[src/rtl/shift_seq_pkg.sv]
// Shared encodings for the shift sequencer: ops, shifter commands, entry-mux codes, states.
package shift_seq_pkg;

    localparam int unsigned AMT_W   = 5;
    localparam int unsigned LUI_AMT = 16;

    typedef enum logic [2:0] {
        OP_SLL  = 3'b000,
        OP_SRL  = 3'b001,
        OP_SRA  = 3'b010,
        OP_SLLV = 3'b011,
        OP_SRLV = 3'b100,
        OP_SRAV = 3'b101,
        OP_LUI  = 3'b110,
        OP_ILL  = 3'b111
    } op_e;

    typedef enum logic [2:0] {
        SH_NOP  = 3'b000,
        SH_LOAD = 3'b001,
        SH_SLL  = 3'b010,
        SH_SRL  = 3'b011,
        SH_SRA  = 3'b100
    } sh_e;

    typedef enum logic [1:0] {
        ENT_IMM = 2'b00,
        ENT_B   = 2'b01,
        ENT_A   = 2'b10
    } ent_e;

    typedef enum logic [1:0] {
        AMT_SRC_NONE  = 2'b00,
        AMT_SRC_SHAMT = 2'b01,
        AMT_SRC_RS    = 2'b10,
        AMT_SRC_LUI   = 2'b11
    } amt_src_e;

    typedef enum logic [1:0] {
        ST_IDLE  = 2'b00,
        ST_LOAD  = 2'b01,
        ST_SHIFT = 2'b10,
        ST_WB    = 2'b11
    } state_e;

    typedef struct packed {
        ent_e     entry;
        sh_e      shift;
        amt_src_e amt_src;
    } op_dec_t;

endpackage

[src/rtl/shift_op_decode.sv]
// Pure combinational map from an op code to entry-mux select, shift command and amount source.
module shift_op_decode
    import shift_seq_pkg::*;
(
    input  logic [2:0] op,
    output op_dec_t    dec
);

    always_comb begin
        dec.entry   = ENT_B;
        dec.shift   = SH_NOP;
        dec.amt_src = AMT_SRC_NONE;
        case (op)
            OP_SLL:  begin dec.shift = SH_SLL; dec.amt_src = AMT_SRC_SHAMT; end
            OP_SRL:  begin dec.shift = SH_SRL; dec.amt_src = AMT_SRC_SHAMT; end
            OP_SRA:  begin dec.shift = SH_SRA; dec.amt_src = AMT_SRC_SHAMT; end
            OP_SLLV: begin dec.shift = SH_SLL; dec.amt_src = AMT_SRC_RS;    end
            OP_SRLV: begin dec.shift = SH_SRL; dec.amt_src = AMT_SRC_RS;    end
            OP_SRAV: begin dec.shift = SH_SRA; dec.amt_src = AMT_SRC_RS;    end
            OP_LUI:  begin
                dec.entry   = ENT_IMM;
                dec.shift   = SH_SLL;
                dec.amt_src = AMT_SRC_LUI;
            end
            default: ;
        endcase
    end

endmodule

[src/rtl/shift_sequencer.sv]
// Sequences the shift register and its entry mux through IDLE/LOAD/SHIFT/WB.
// Optional SHIFT_ITER_EN: shift one bit per cycle, counting the latched amount down.
module shift_sequencer
    import shift_seq_pkg::*;
(
    input  logic             clk,
    input  logic             reset,
    input  logic             start,
    input  logic [2:0]       op,
    input  logic [AMT_W-1:0] shamt,
    input  logic [AMT_W-1:0] rs_amt,
    output logic [1:0]       entry_ctrl,
    output logic [2:0]       shift_ctrl,
    output logic [AMT_W-1:0] shift_n,
    output logic             busy,
    output logic             done
);

    state_e           r_state;
    state_e           w_state_nxt;
    logic [2:0]       r_op;
    logic [2:0]       w_op_nxt;
    logic [AMT_W-1:0] r_amt;
    logic [AMT_W-1:0] w_amt_nxt;
    logic             w_accept;
    op_dec_t          w_dec;

    logic [1:0]       r_entry;
    logic [2:0]       r_shift;
    logic [AMT_W-1:0] r_shift_n;
    logic             r_busy;
    logic             r_done;
    logic [1:0]       w_entry_nxt;
    logic [2:0]       w_shift_nxt;
    logic [AMT_W-1:0] w_shift_n_nxt;
    logic             w_busy_nxt;
    logic             w_done_nxt;

`ifdef SHIFT_ITER_EN
    logic [AMT_W-1:0] r_cnt;
    logic [AMT_W-1:0] w_cnt_nxt;
`endif

    // Decode the op that will be held next cycle so outputs can be registered.
    assign w_accept = (r_state == ST_IDLE) && start && (op != OP_ILL);
    assign w_op_nxt = w_accept ? op : r_op;

    shift_op_decode u_decode (
        .op  (w_op_nxt),
        .dec (w_dec)
    );

    always_comb begin
        w_state_nxt = r_state;
        w_amt_nxt   = r_amt;
`ifdef SHIFT_ITER_EN
        w_cnt_nxt   = r_cnt;
`endif
        case (r_state)
            ST_IDLE: begin
                if (w_accept) begin
                    w_state_nxt = ST_LOAD;
                    case (w_dec.amt_src)
                        AMT_SRC_SHAMT: w_amt_nxt = shamt;
                        AMT_SRC_RS:    w_amt_nxt = rs_amt;
                        AMT_SRC_LUI:   w_amt_nxt = AMT_W'(LUI_AMT);
                        default:       w_amt_nxt = r_amt;
                    endcase
                end
            end
            ST_LOAD: begin
`ifdef SHIFT_ITER_EN
                w_cnt_nxt   = r_amt;
                w_state_nxt = (r_amt == '0) ? ST_WB : ST_SHIFT;
`else
                w_state_nxt = ST_SHIFT;
`endif
            end
            ST_SHIFT: begin
`ifdef SHIFT_ITER_EN
                w_cnt_nxt   = r_cnt - AMT_W'(1);
                w_state_nxt = (r_cnt <= AMT_W'(1)) ? ST_WB : ST_SHIFT;
`else
                w_state_nxt = ST_WB;
`endif
            end
            ST_WB:   w_state_nxt = ST_IDLE;
            default: w_state_nxt = ST_IDLE;
        endcase
    end

    // Moore outputs of the upcoming state, registered so they line up with it.
    always_comb begin
        w_entry_nxt   = 2'b00;
        w_shift_nxt   = 3'b000;
        w_shift_n_nxt = '0;
        w_busy_nxt    = 1'b0;
        w_done_nxt    = 1'b0;
        case (w_state_nxt)
            ST_LOAD: begin
                w_entry_nxt = w_dec.entry;
                w_shift_nxt = SH_LOAD;
                w_busy_nxt  = 1'b1;
            end
            ST_SHIFT: begin
                w_entry_nxt   = w_dec.entry;
                w_shift_nxt   = w_dec.shift;
`ifdef SHIFT_ITER_EN
                w_shift_n_nxt = AMT_W'(1);
`else
                w_shift_n_nxt = w_amt_nxt;
`endif
                w_busy_nxt    = 1'b1;
            end
            ST_WB: begin
                w_entry_nxt = w_dec.entry;
                w_busy_nxt  = 1'b1;
                w_done_nxt  = 1'b1;
            end
            default: ;
        endcase
    end

    always_ff @(posedge clk) begin
        if (reset) begin
            r_state   <= ST_IDLE;
            r_op      <= '0;
            r_amt     <= '0;
            r_entry   <= '0;
            r_shift   <= '0;
            r_shift_n <= '0;
            r_busy    <= 1'b0;
            r_done    <= 1'b0;
`ifdef SHIFT_ITER_EN
            r_cnt     <= '0;
`endif
        end else begin
            r_state   <= w_state_nxt;
            r_op      <= w_op_nxt;
            r_amt     <= w_amt_nxt;
            r_entry   <= w_entry_nxt;
            r_shift   <= w_shift_nxt;
            r_shift_n <= w_shift_n_nxt;
            r_busy    <= w_busy_nxt;
            r_done    <= w_done_nxt;
`ifdef SHIFT_ITER_EN
            r_cnt     <= w_cnt_nxt;
`endif
        end
    end

    assign entry_ctrl = r_entry;
    assign shift_ctrl = r_shift;
    assign shift_n    = r_shift_n;
    assign busy       = r_busy;
    assign done       = r_done;

endmodule

[config.mk]
export PLATFORM = asap7
export DESIGN_NAME = shift_sequencer
export DESIGN_NICKNAME = d
export VERILOG_FILES = /design/src/rtl/shift_seq_pkg.sv /design/src/rtl/shift_op_decode.sv /design/src/rtl/shift_sequencer.sv
export SDC_FILE = /design/constraint.sdc
export NUM_CORES = 1
export LEC_CHECK = 0
export BUFFER_PORTS_ARGS = -buffer_cell BUFx2_ASAP7_75t_R
export CAP_MARGIN = 30
export CORE_MARGIN = 1
export CORE_UTILIZATION = 48
export CORNER = TC
export DETAILED_ROUTE_END_ITERATION = 12
export HOLD_SLACK_MARGIN = 6.0
export PLACE_DENSITY_LB_ADDON = 0.25
export SYNTH_ARGS = -nofsm -noshare
export SYNTH_HDL_FRONTEND = slang
export SYNTH_SLANG_ARGS = --single-unit
[constraint.sdc]
# times in ps, capacitances in fF
create_clock -name clk -period 269 [get_ports clk]
set_clock_uncertainty 10 [all_clocks]
set_input_delay 53.8 -clock clk [delete_from_list [all_inputs] [get_ports clk]]
set_output_delay 53.8 -clock clk [all_outputs]
set_load 1 [all_outputs]
Word level (Yosys, flattened, before mapping):

Cells that the tools add are included.

* input port bits: 16
* bits in latches: 0
* memories kept: 0
* ROM bits: 0
* RAM bits: 0
* logic and storage cells: 44
* bits in registers: 22

* $add $sub $neg: 0
* reduce and logical (&&, ||, !) cells: 7
* multiply operators: 0
* muxes and demuxes: 11
* equality and inequality tests: 16
* bitwise logic cells: 2
* shifts and indexed selects: 0
* divide/modulo/power cells: 0
* magnitude comparators: 0

Operators with widths (count)
* 5-bit case mux with 7 select lines: 1
* 5-bit case mux with 3 select lines: 1
* 2-bit equality test, second input constant: 6
* 5-bit 2-to-1 mux: 2
* 3-bit equality test, second input constant: 3
* 2-bit case mux with 4 select lines: 1
* 2-bit by 1-bit equality test with 1-bit output, second input constant: 3
* 3-bit by 2-bit equality test with 1-bit output, second input constant: 2
* 3-bit case mux with 2 select lines: 1
* 2-bit OR reduction: 2
* 3-bit by 1-bit equality test with 1-bit output, second input constant: 1
* 3-bit zero test: 1
* 1-bit 2-to-1 mux: 3
* 3-bit 2-to-1 mux: 1
* 3-bit != test, second input constant: 1
* 3-bit OR reduction: 1
* 1-bit logical AND: 2
* 2-bit zero test: 1
* 2-bit 2-to-1 mux: 1
* 1-bit inverter: 2

Logic depth before layout (Yosys ltp):

Gate-level depths: netlist of the first run.

* depth after elaboration: 10
* mapped depth: 8
* depth with buffers taken out: 5

Hierarchy:

Synthesis of the first run repeated with hierarchy kept, for this count alone.

* cells, all modules: 114
* area total of the unflattened synthesis: 14.332 um^2

By module, submodules not included
* shift_sequencer: area an instance 12.991 um^2, sequential area each 6.415 um^2, cells each 99, instances 1
* shift_op_decode: area an instance 1.341 um^2, sequential area each 0.000 um^2, cells each 15, instances 1

Worst setup path before layout of the first run:

No wires, ideal clock.

* kind: register to register
* start: reg r_state[0]
* end: reg r_amt[4]
* setup slack: -1.4 ps
* period minus slack after synthesis: 270.4 ps
* arrival time: 240.0 ps
* cell stages (with the launch flop): 8
* required time: 238.6 ps
* path buffers: 2
* library setup time: 20.4 ps
* cells stage by stage: DFFHQNx1 AND3x1 BUFx6f AOI22x1 OA211x2 BUFx6f AOI22x1 AND3x1

* cells in the longest elaborated chain, start to end: 10

RTL lines
* from (decl): RTL line shift_sequencer.sv:19 `state_e r_state;`
* from (signal assigned): RTL line shift_sequencer.sv:138 `r_state <= w_state_nxt;`
* 2-bit zero test (*): RTL line shift_sequencer.sv:45, shift_sequencer.sv:59
* 1-bit logical AND (2 in a row): RTL line shift_sequencer.sv:45 `assign w_accept = (r_state == ST_IDLE) && start && (op != OP_ILL);`
* 3-bit 2-to-1 mux: RTL line shift_sequencer.sv:46 `assign w_op_nxt = w_accept ? op : r_op;`
* 3-bit equality test (tied with other cells): RTL line shift_op_decode.sv:13 `case (op)`
* 5-bit case mux with 7 select lines: RTL line shift_op_decode.sv:13
* 2-bit equality test or 2-bit by 1-bit equality test with 1-bit output (tied branches): RTL line shift_sequencer.sv:63 `case (w_dec.amt_src)`
* 5-bit case mux with 3 select lines: RTL line shift_sequencer.sv:63
* 5-bit 2-to-1 mux: RTL line shift_sequencer.sv:61 `if (w_accept) begin`
* 5-bit 2-to-1 mux (*): RTL line shift_sequencer.sv:59 `case (r_state)`
* to (signal assigned): RTL line shift_sequencer.sv:140 `r_amt <= w_amt_nxt;`
* to (decl): RTL line shift_sequencer.sv:23 `logic [AMT_W-1:0] r_amt;`

Every way passes the cells marked *; elsewhere a longest branch is shown, timed or not.
A chain may end at the register's enable or synchronous reset.

Final worst setup path of the first run:

* start: reg r_state[1]
* end: reg r_amt[3]

Same word-level chain as after synthesis.

==> results of run 1 <==
==> flip-flops by register name, indices dropped and copies added, names as in the netlist <==
name	cells
busy	1
done	1
entry_ctrl	1
r_amt	5
r_op	3
r_state	2
shift_ctrl	3
shift_n	5
==> worst max-delay path, cell delays in order, from the launching register on <==
cell and delay (ps):
DFFHQNx1_ASAP7_75t_R 60, BUFx3_ASAP7_75t_R 29, NAND2x1_ASAP7_75t_R 17, AOI22x1_ASAP7_75t_R 19, OA211x2_ASAP7_75t_R 56, AO21x1_ASAP7_75t_R 26
OA211x2_ASAP7_75t_R 31
==> synth_stat cells <==
cell type,count,area [um^2]
AO32x1_ASAP7_75t_R,1,0.117
OAI22x1_ASAP7_75t_R,1,0.146
DFFHQNx1_ASAP7_75t_R,21,6.12
OR3x1_ASAP7_75t_R,5,0.437
NAND2x1_ASAP7_75t_R,11,0.962
NOR2x1_ASAP7_75t_R,2,0.175
OAI21x1_ASAP7_75t_R,1,0.117
AOI22x1_ASAP7_75t_R,3,0.437
INVx1_ASAP7_75t_R,22,0.962
OA21x2_ASAP7_75t_R,8,0.816
BUFx6f_ASAP7_75t_R,3,0.437
NAND3x1_ASAP7_75t_R,1,0.160
AND3x1_ASAP7_75t_R,9,0.787
AO21x1_ASAP7_75t_R,9,0.787
TIELOx1_ASAP7_75t_R,1,0.0437
OR2x2_ASAP7_75t_R,1,0.0875
OA211x2_ASAP7_75t_R,7,0.816
XNOR2x2_ASAP7_75t_R,1,0.160
OA22x2_ASAP7_75t_R,1,0.146
BUFx2_ASAP7_75t_R,3,0.219
AND4x1_ASAP7_75t_R,1,0.102
AND2x2_ASAP7_75t_R,4,0.350
AOI21x1_ASAP7_75t_R,7,0.816
==> where the power goes <==
group / switching, mW / total (mW) / internal [mW]
Clock: 0.0283 / 0.0554 / 0.0271
Sequential: 0.00649 / 0.116 / 0.110
Combinational: 0.0427 / 0.0859 / 0.0432
Total: 0.0775 / 0.258 / 0.180
==> area by class of cell <==
type | count | area, um^2
clock buffers | 4 | 0.423
fillers | 173 | 11.4
inverters | 22 | 0.962
multi-input cells | 73 | 7.42
flip-flops and latches | 21 | 6.12
well taps | 40 | 1.17
tie cells | 1 | 0.0437
repair buffers | 32 | 2.48
==> final timing paths <==
check        slack, ps  cells after the start    endpoint
max                 20                      6    r_amt[3]
min                  8                      2     r_op[1]
max reg2reg         20                      6    r_amt[3]
min reg2reg         41                      1  shift_n[1]
==> logic make-up after synthesis <==
kind of cell	synth area share [%]
compound gates	27.6
simple gates	20.1
flops	40.3
xor+xnor	1.05
other cells	0.288
buf+inv	10.6
==> layer usage <==
layer | wire (um) | vias to the layer above
M7 | 0 | -
M6 | 0 | 0
M5 | 19 | 0
M4 | 24 | 20
M3 | 109 | 52
M2 | 92 | 522
M1 | - | 467
==> stage by stage <==
step           hold WS [ps]  util, %
2_1_floorplan          41.1        -
3_3_place_gp           44.7     60.6
3_5_place_dp           45.8     60.6
4_1_cts                7.62     62.0
5_1_grt                6.60     62.0
6_report               8.40     62.0
==> load_flow_metrics.sql, run 1 <==
INSERT INTO impl_metrics (metric_group, metric, value, unit) VALUES
('sta', 'min_period', '249', 'ps'),
('sta', 'rsz0062_at_grt', 'false', ''),
('yosys', 'yosys_synthesis_warning_count', '1', ''),
('setup_path', 'worst_setup_path_startpoint', 'r_state[1]', ''),
('grt', 'track_usage', '5.23', '%'),
('job', 'timing.max_cap.violations', '0', ''),
('final_layout', 'finish.net_count', '170', ''),
('drt', 'avgRoutedWirePerCell', '1.27', 'um'),
('grt', 'grtUsagem3', '10.2', '%'),
('setup_path', 'timing.setup.critical_path_class', 'reg -> reg', ''),
('sta', 'hold_viol_final', '0', ''),
('grt', 'grt_first_pass_wirelength', '396', 'um'),
('sta', 'accumulated_negative_setup_slack', '0', 'ps'),
('clock_network', 'cts_resized', '0', ''),
('clock_network', 'clockBufferDepth', '2', ''),
('yosys', 'synth_seq_cells', '21', ''),
('clock_network', 'cts.sinks', '21', ''),
('clock_network', 'hold_buffers', '0', ''),
('sta', 'slew_at_the_pin_with_the_worst_max_slew_slack', '62.7', 'ps'),
('clock_network', 'htreeDepth', '1', ''),
('placement', 'dp.final_hpwl', '201', 'um'),
('final_layout', 'final_cell_area', '18.6', 'um^2'),
('clock_network', 'clock-root-buffer', 'BUFx2_ASAP7_75t_R', ''),
('final_layout', 'final-instance-count-excl-fill', '193', ''),
('setup_path', 'cp-start-kind', 'register', ''),
('floorplan', 'floorplan.core_area', '30.0', 'um^2'),
('drt', 'drt_first_iter_violations', '17', ''),
('final_layout', 'most-common-layout-cells', 'BUFx2_ASAP7_75t_R (29), INVx1_ASAP7_75t_R (22), DFFHQNx1_ASAP7_75t_R (21), NAND2x1_ASAP7_75t_R (11)', ''),
('min_path', 'min_path_type', 'in -> reg', ''),
('floorplan', 'die-area', '58.2', 'um^2'),
('grt', 'grt_remaining_overflow', '0', ''),
('clock_network', 'clk_pin_slew_worst_paths', '36', 'ps'),
('sta', 'fin_crit_sh', '92.7', '%'),
('grt', 'global_route.usage.m4', '2.54', '%'),
('setup_path', 'critPathCaptureType', 'register', ''),
('final_layout', 'area_growth_syn_to_layout', '22.4', '%'),
('yosys', 'synth.yosys.seq_area_share', '40.3', '%'),
('final_layout', 'final_layout_size_suffix_gt1_share', '37.9', '%'),
('clock_network', 'clock_tree_from_tritoncts', 'built', ''),
('yosys', 'area_of_the_mapped_netlist', '15.2', 'um^2'),
('drt', 'detail_route.first_pass.iterations', '3', ''),
('final_layout', 'mostFrequentLayoutCell', 'BUFx2_ASAP7_75t_R', ''),
('drt', 'routed_via_density', '5.50', ''),
('floorplan', 'die_h', '7.63', 'um'),
('setup_path', 'critical_path.max_fanout', '6', ''),
('floorplan', 'die-width', '7.63', 'um'),
('yosys', 'total_nets_after_synthesis', '139', ''),
('sta', 'layout_setup_ws', '19.5', 'ps'),
('yosys', 'avgSynthCellArea', '0.124', 'um^2'),
('grt', 'use_m2', '10.1', '%'),
('setup_path', 'cp.arrival', '286', 'ps'),
('drt', 'route.detailed.drc', '0', ''),
('min_path', 'hold_start', 'reset', ''),
('sta', 'slew-limit-headroom', '80.4', '%'),
('clock_network', 'post_cts_setup_buffer_count', '0', ''),
('drt', 'routed_wirelength', '245', 'um'),
('floorplan', 'design.portCount', '28', ''),
('grt', 'grt-busiest-layer', 'M3', ''),
('placement', 'post-place-cells', '189', ''),
('clock_network', 'tritoncts.num_buffers', '3', ''),
('pwr', 'ir_worst_vdd', '0.00673', 'V'),
('yosys', 'synthesis.instances', '123', ''),
('placement', 'placement.cell_area', '18.2', 'um^2'),
('clock_network', 'clk_latency', '47', 'ps'),
('setup_path', 'cp.required', '306', 'ps'),
('floorplan', 'initial_utilization', '50.6', '%'),
('sta', 'finalMaxSlewViolations', '0', ''),
('placement', 'portBuffers', '26', ''),
('floorplan', 'core.rowCount', '20', ''),
('run_status', 'outcome', 'complete, no violations', ''),
('placement', 'gp_congestion', '0.468', ''),
('grt', 'grt_max_degree', '16', ''),
('yosys', 'synthDistinctLibCells', '23', ''),
('pwr', 'power.density', '13800', 'nW/um^2'),
('final_layout', 'antenna-diode-count', '0', ''),
('grt', 'vias_in_the_first_global_route', '1029', ''),
('sta', 'fmaxAchievable', '4010', 'MHz'),
('pwr', 'power.static_leakage', '15.1', 'nW'),
('pwr', 'p_total', '258', 'uW'),
('setup_path', 'rr_startpoint', 'r_state[1]', ''),
('placement', 'post-place-ws', '11.1', 'ps'),
('drt', 'postRouteAntennaNets', '0', ''),
('sta', 'final-setup-viol-count', '0', ''),
('drt', 'dr_total_vias', '1061', '');
(Power assumes the default switching activity.)
==> inputs of run 2 (changes only) <==
--- a/config.mk
+++ b/config.mk
@@ -6,6 +6,7 @@
 export NUM_CORES = 1
 export LEC_CHECK = 0
+export ABC_AREA = 1
 export BUFFER_PORTS_ARGS = -buffer_cell BUFx2_ASAP7_75t_R
-export CAP_MARGIN = 30
+export CAP_MARGIN = 20
 export CORE_MARGIN = 1
 export CORE_UTILIZATION = 48
==> constraint.sdc (replaced) <==
# times in ps, capacitances in fF
create_clock -name clk -period 269 [get_ports clk]
set_clock_uncertainty 10 [all_clocks]
set_input_delay 26.9 -clock clk [delete_from_list [all_inputs] [get_ports clk]]
set_output_delay 26.9 -clock clk [all_outputs]
set_load 1 [all_outputs]
==> load_flow_metrics.sql, run 2 <==
INSERT INTO impl_metrics (metric_group, metric, value, unit) VALUES
('yosys', 'synth.top_cells.by_count', 'INVx1_ASAP7_75t_R (30), DFFHQNx1_ASAP7_75t_R (21), NOR2x1_ASAP7_75t_R (18)', ''),
('setup_path', 'rr_startpoint', 'r_state[1]', ''),
('clock_network', 'clock_tree_from_tritoncts', 'built', ''),
('setup_path', 'cp.required', '304', 'ps'),
('floorplan', 'core.rowCount', '20', ''),
('floorplan', 'floorplan.core_area', '30.3', 'um^2'),
('drt', 'detail_route.first_pass.iterations', '2', ''),
('sta', 'finalMaxSlewViolations', '0', ''),
('yosys', 'synthDistinctLibCells', '19', ''),
('drt', 'routed_wirelength', '241', 'um'),
('drt', 'dr_total_vias', '1098', ''),
('run_status', 'outcome', 'complete, but fails checks', ''),
('job', 'timing.max_cap.violations', '0', ''),
('drt', 'drt_first_iter_violations', '10', ''),
('sta', 'min_period', '273', 'ps'),
('placement', 'dp.final_hpwl', '200', 'um'),
('clock_network', 'clk_pin_slew_worst_paths', '34', 'ps'),
('drt', 'routed_via_density', '5.08', ''),
('setup_path', 'rr_worst_depth', '10', ''),
('grt', 'track_usage', '5.67', '%'),
('final_layout', 'finish.net_count', '193', ''),
('final_layout', 'final_layout_size_suffix_gt1_share', '39.8', '%'),
('final_layout', 'mostFrequentLayoutCell', 'BUFx2_ASAP7_75t_R', ''),
('floorplan', 'design.portCount', '28', ''),
('yosys', 'synth_ff_type', 'DFFHQNx1_ASAP7_75t_R', ''),
('yosys', 'synth_top_cells_by_area', 'DFFHQNx1_ASAP7_75t_R (40%), NOR2x1_ASAP7_75t_R (10%), OAI21x1_ASAP7_75t_R (9.1%), INVx1_ASAP7_75t_R (8.5%), NOR3x1_ASAP7_75t_R (6.3%)', ''),
('sta', 'accumulated_negative_setup_slack', '-24.3', 'ps'),
('yosys', 'yosys_synthesis_warning_count', '1', ''),
('yosys', 'avgSynthCellArea', '0.121', 'um^2'),
('clock_network', 'clk_latency', '46', 'ps'),
('final_layout', 'fill_cells', '157', ''),
('final_layout', 'area_growth_syn_to_layout', '35.3', '%'),
('yosys', 'total_nets_after_synthesis', '143', ''),
('yosys', 'yosysTopAreaCell', 'DFFHQNx1_ASAP7_75t_R', ''),
('setup_path', 'timing.rr.end', 'r_amt[1]', ''),
('grt', 'grt_first_pass_wirelength', '441', 'um'),
('sta', 'slew_at_the_pin_with_the_worst_max_slew_slack', '51.3', 'ps'),
('drt', 'route.detailed.drc', '0', ''),
('sta', 'fmaxAchievable', '3660', 'MHz'),
('sta', 'hold_viol_final', '0', ''),
('pwr', 'ir_worst_vdd', '0.00696', 'V'),
('grt', 'grt_max_degree', '12', ''),
('drt', 'postRouteAntennaNets', '0', ''),
('setup_path', 'critPathCaptureType', 'register', ''),
('sta', 'slew-limit-headroom', '84.0', '%'),
('sta', 'hold_slack', '7.49', 'ps'),
('floorplan', 'die-width', '7.66', 'um'),
('final_layout', 'multi_input_comb_area', '8.05', 'um^2'),
('sta', 'rsz0062_at_grt', 'true', ''),
('clock_network', 'clock-root-buffer', 'BUFx2_ASAP7_75t_R', ''),
('clock_network', 'htreeDepth', '1', ''),
('floorplan', 'die_h', '7.66', 'um'),
('sta', 'layout_setup_ws', '-4.16', 'ps'),
('setup_path', 'critical_path.max_fanout', '4', ''),
('final_layout', 'antenna-diode-count', '0', ''),
('final_layout', 'most-common-layout-cells', 'BUFx2_ASAP7_75t_R (34), INVx1_ASAP7_75t_R (30), DFFHQNx1_ASAP7_75t_R (20), NOR2x1_ASAP7_75t_R (17), BUFx3_ASAP7_75t_R (16)', ''),
('floorplan', 'die-area', '58.6', 'um^2'),
('floorplan', 'initial_utilization', '50.7', '%'),
('yosys', 'synth_seq_cells', '21', ''),
('setup_path', 'timing.setup.critical_path_class', 'reg -> reg', ''),
('yosys', 'synth.yosys.seq_area_share', '39.8', '%'),
('setup_path', 'rrSetupSlack', '-4', 'ps'),
('clock_network', 'cts.sinks', '21', ''),
('pwr', 'power.static_leakage', '16.5', 'nW'),
('drt', 'avgRoutedWirePerCell', '1.12', 'um'),
('yosys', 'most_numerous_cell_in_the_yosys_netlist', 'INVx1_ASAP7_75t_R', ''),
('placement', 'portBuffers', '26', ''),
('run_status', 'failed_checks', 'negative setup slack', ''),
('pwr', 'power.density', '13500', 'nW/um^2'),
('grt', 'vias_in_the_first_global_route', '1147', ''),
('min_path', 'min_path_type', 'in -> reg', ''),
('sta', 'final-setup-viol-count', '9', ''),
('setup_path', 'endpoint', 'r_amt[1]', ''),
('sta', 'fin_crit_sh', '102', '%'),
('yosys', 'synthesis.instances', '127', ''),
('setup_path', 'worst_setup_path_startpoint', 'r_state[1]', ''),
('final_layout', 'seq_area', '6.14', 'um^2'),
('yosys', 'area_of_the_mapped_netlist', '15.4', 'um^2'),
('yosys', 'async_reset_ff_share', '0', '%'),
('setup_path', 'cp-start-kind', 'register', ''),
('clock_network', 'clockBufferDepth', '2', ''),
('yosys', 'synth_top_area_share', '39.8', '%'),
('setup_path', 'cp.arrival', '308', 'ps'),
('grt', 'grt_remaining_overflow', '0', ''),
('clock_network', 'tritoncts.num_buffers', '3', ''),
('placement', 'gp_congestion', '0.494', '');
run 2: logic make-up (layout without fill, tap and decap cells):
group                  count (synthesis)  after routing  share of synthesized area, %
AOI/OAI and AO/OA                     24             24                          17.4
buffers and inverters                 33             82                          9.87
DFF                                   21             21                          39.8
other                                  1              1                         0.285
and+or+nand+nor                       48             48                          32.6
run 2: critical path, cell delays in order (launching register included):
cell                  delay [ps]
DFFHQNx2_ASAP7_75t_R          81
NAND2x2_ASAP7_75t_R           21
NOR2x2_ASAP7_75t_R            15
NAND2x2_ASAP7_75t_R           18
BUFx3_ASAP7_75t_R             21
AOI21x1_ASAP7_75t_R           12
AOI21x1_ASAP7_75t_R           20
BUFx6f_ASAP7_75t_R            25
NOR3x1_ASAP7_75t_R            13
OAI21x1_ASAP7_75t_R           21
NOR2x1_ASAP7_75t_R            13
run 2: what timing repair did:
item,CTS,global route
pin swaps,11,4
hold endpoints to repair,9,0
setup buffers,5,0
hold buffers,4,0
gates resized for setup,4,2
setup endpoints to repair,11,12
run 2: cell type report:
cell class,instances,share of cell area [%]
clock buffer,4,1.40
inverter,31,6.59
multi-input combinational,72,38.7
sequential,21,29.5
tap,40,5.61
tie,1,0.210
timing repair buffer,47,18.0
run 2: how the worst min path moves through the flow:
stage              start  endpoint  slack [ps]  cells after the start
6_report        shamt[1]  r_amt[1]           7                      5
4_1_cts         shamt[1]  r_amt[1]           6                      5
3_5_place_dp       reset   r_op[1]          52                      2
2_1_floorplan      op[0]   r_op[0]          42                      4
5_1_grt        rs_amt[3]  r_amt[3]           7                      5
3_3_place_gp       reset  r_amt[0]          52                      2
run 2: where the power goes:
group | leakage [nW] | internal [mW] | switching [mW]
clock network | 0.273 | 0.0152 | 0.0270
registers | 4.75 | 0.111 | 0.00647
logic | 11.5 | 0.0556 | 0.0646
total | 16.5 | 0.182 | 0.0980
run 2: through the flow:
step	utilization, %	std cells	instance area [um^2]	worst slack (ps)	power [mW]
2_1_floorplan	-	127	15.4	-19.8	0.197
3_3_place_gp	63.7	203	19.3	-4.79	0.226
3_5_place_dp	63.7	203	19.3	-10.4	0.227
4_1_cts	68.2	216	20.7	-3.35	0.280
5_1_grt	68.6	216	20.8	-14.0	0.290
6_report	68.6	216	20.8	-4.16	0.280
run 2: per-layer routing:
| layer | GRT usage, % | routed length [um] | part of all wire [%] | vias up |
|---|---|---|---|---|
| M7 | 0 | 0 | 0 | - |
| M6 | 0 | 0 | 0 | 0 |
| M5 | 2.09 | 10 | 4.1 | 0 |
| M4 | 2.90 | 22 | 9.1 | 16 |
| M3 | 10.8 | 117 | 49 | 39 |
| M2 | 12.1 | 91 | 38 | 566 |
| M1 | - | - | - | 477 |
==> inputs of run 3 (changes only) <==
- ABC_AREA: 1 -> default
==> load_flow_metrics.sql, run 3 (synthesis gave the netlist of run 1 again) <==
INSERT INTO impl_metrics (metric_group, metric, value, unit) VALUES
('drt', 'dr_total_vias', '1119', ''),
('drt', 'avgRoutedWirePerCell', '1.29', 'um'),
('setup_path', 'endpoint', 'shift_ctrl[1]', ''),
('final_layout', 'antenna-diode-count', '0', ''),
('clock_network', 'cts.sinks', '21', ''),
('pwr', 'power.density', '13800', 'nW/um^2'),
('grt', 'grt_remaining_overflow', '0', ''),
('setup_path', 'worst_setup_path_startpoint', 'r_state[1]', ''),
('final_layout', 'area_growth_syn_to_layout', '22.9', '%'),
('grt', 'grt_max_degree', '16', ''),
('drt', 'wl_m4', '23', 'um'),
('placement', 'dp.final_hpwl', '210', 'um'),
('final_layout', 'mostFrequentLayoutCell', 'BUFx2_ASAP7_75t_R', ''),
('setup_path', 'cp.required', '308', 'ps'),
('floorplan', 'die-area', '58.2', 'um^2'),
('clock_network', 'post_cts_setup_buffer_count', '0', ''),
('floorplan', 'initial_utilization', '50.6', '%'),
('final_layout', 'seq_area', '6.12', 'um^2'),
('clock_network', 'clock_tree_from_tritoncts', 'built', ''),
('drt', 'postRouteAntennaNets', '0', ''),
('run_status', 'outcome', 'complete, no violations', ''),
('final_layout', 'multi_input_comb_area', '7.42', 'um^2'),
('sta', 'fin_crit_sh', '92.0', '%'),
('clock_network', 'clockBufferDepth', '2', ''),
('placement', 'portBuffers', '26', ''),
('final_layout', 'final_layout_size_suffix_gt1_share', '38.7', '%'),
('clock_network', 'clk_latency', '48', 'ps'),
('drt', 'dr_wl_m3', '114', 'um'),
('final_layout', 'finish.net_count', '172', ''),
('grt', 'track_usage', '5.53', '%'),
('clock_network', 'htreeDepth', '1', ''),
('drt', 'route.detailed.drc', '0', ''),
('floorplan', 'core.rowCount', '20', ''),
('floorplan', 'die-width', '7.63', 'um'),
('clock_network', 'clk_pin_slew_worst_paths', '39', 'ps'),
('sta', 'accumulated_negative_setup_slack', '0', 'ps'),
('sta', 'min_period', '248', 'ps'),
('grt', 'vias_in_the_first_global_route', '1091', ''),
('setup_path', 'rr_worst_depth', '6', ''),
('sta', 'slew-limit-headroom', '80.9', '%'),
('sta', 'finalMaxSlewViolations', '0', ''),
('placement', 'placement.cell_area', '18.1', 'um^2'),
('pwr', 'power.static_leakage', '15.1', 'nW'),
('sta', 'final-setup-viol-count', '0', ''),
('setup_path', 'rr_startpoint', 'r_state[1]', ''),
('floorplan', 'die_h', '7.63', 'um'),
('sta', 'fmaxAchievable', '4040', 'MHz'),
('clock_network', 'hold_buffers', '3', ''),
('drt', 'drt_first_iter_violations', '8', ''),
('floorplan', 'floorplan.core_area', '30.0', 'um^2'),
('floorplan', 'design.portCount', '28', ''),
('job', 'timing.max_cap.violations', '0', ''),
('drt', 'routed_via_density', '5.74', ''),
('sta', 'rsz0062_at_grt', 'false', ''),
('clock_network', 'tritoncts.num_buffers', '3', ''),
('final_layout', 'most-common-layout-cells', 'BUFx2_ASAP7_75t_R (32), INVx1_ASAP7_75t_R (22), DFFHQNx1_ASAP7_75t_R (21), NAND2x1_ASAP7_75t_R (11)', ''),
('final_layout', 'fill_cells', '161', ''),
('setup_path', 'cp.arrival', '287', 'ps'),
('clock_network', 'cts_resized', '0', ''),
('pwr', 'ir_worst_vdd', '0.00873', 'V'),
('setup_path', 'cp-start-kind', 'register', ''),
('setup_path', 'timing.rr.end', 'shift_ctrl[1]', ''),
('setup_path', 'critical_path.max_fanout', '6', ''),
('setup_path', 'timing.setup.critical_path_class', 'reg -> reg', ''),
('grt', 'grt_first_pass_wirelength', '426', 'um'),
('sta', 'slew_at_the_pin_with_the_worst_max_slew_slack', '61.0', 'ps'),
('clock_network', 'clock-root-buffer', 'BUFx2_ASAP7_75t_R', ''),
('sta', 'hold_viol_final', '0', ''),
('final_layout', 'final_cell_area', '18.7', 'um^2'),
('drt', 'routedLengthm2', '95', 'um'),
('placement', 'gp_congestion', '0.515', ''),
('min_path', 'min_path_type', 'in -> reg', ''),
('setup_path', 'critPathCaptureType', 'register', ''),
('drt', 'routed_wirelength', '252', 'um'),
('drt', 'detail_route.first_pass.iterations', '3', ''),
('setup_path', 'rrSetupSlack', '21', 'ps');
[run 3: worst min-delay path by stage]
stage	start	endpoint	slack (ps)	cells past startpoint
floorplan	reset	r_op[1]	14	1
global placement	reset	r_op[1]	40	2
detailed placement	reset	r_op[1]	40	2
CTS	start	r_op[2]	13	4
global route	shamt[4]	r_amt[4]	11	4
finish	start	r_op[2]	14	4
[run 3: final cells by class]
type | count | share of cell area [%]
multi-input combinational | 73 | 39.7
timing repair buffer | 34 | 13.7
tie | 1 | 0.234
tap | 40 | 6.24
clock buffer | 4 | 2.26
inverter | 22 | 5.15
sequential | 21 | 32.8
[run 3: power breakdown]
group          switching [mW]  internal (mW)  leakage, nW
Clock                  0.0290         0.0271        0.512
Combinational          0.0427         0.0419         9.89
Sequential            0.00641          0.110         4.70
[run 3: per-stage QoR]
| stage | worst slack [ps] | instances | power [mW] | util [%] | hold slack [ps] |
|---|---|---|---|---|---|
| floorplan | 0.191 | 123 | 0.191 | - | 14.2 |
| global placement | 26.7 | 188 | 0.204 | 60.1 | 39.7 |
| detailed placement | 22.9 | 188 | 0.205 | 60.1 | 40.1 |
| CTS | 21.8 | 195 | 0.258 | 62.2 | 13.1 |
| global route | 14.4 | 195 | 0.265 | 62.2 | 11.4 |
| finish | 21.4 | 195 | 0.257 | 62.2 | 13.9 |
[run 3: layer usage]
layer / GRT usage, % / up-vias / part of all wire [%]
M7: 0 / - / 0
M3: 11.1 / 64 / 45
M4: 2.33 / 19 / 9.1
M6: 0 / 0 / 0
M2: 11.3 / 565 / 38
M1: - / 471 / -
M5: 2.38 / 0 / 6.7
[run 3: worst max-delay path: stages (launching register included)]
cell and delay (ps):
DFFHQNx1_ASAP7_75t_R 59, BUFx3_ASAP7_75t_R 28, NAND3x1_ASAP7_75t_R 28, AO21x1_ASAP7_75t_R 25, AOI22x1_ASAP7_75t_R 22, OR3x1_ASAP7_75t_R 39
OA211x2_ASAP7_75t_R 37
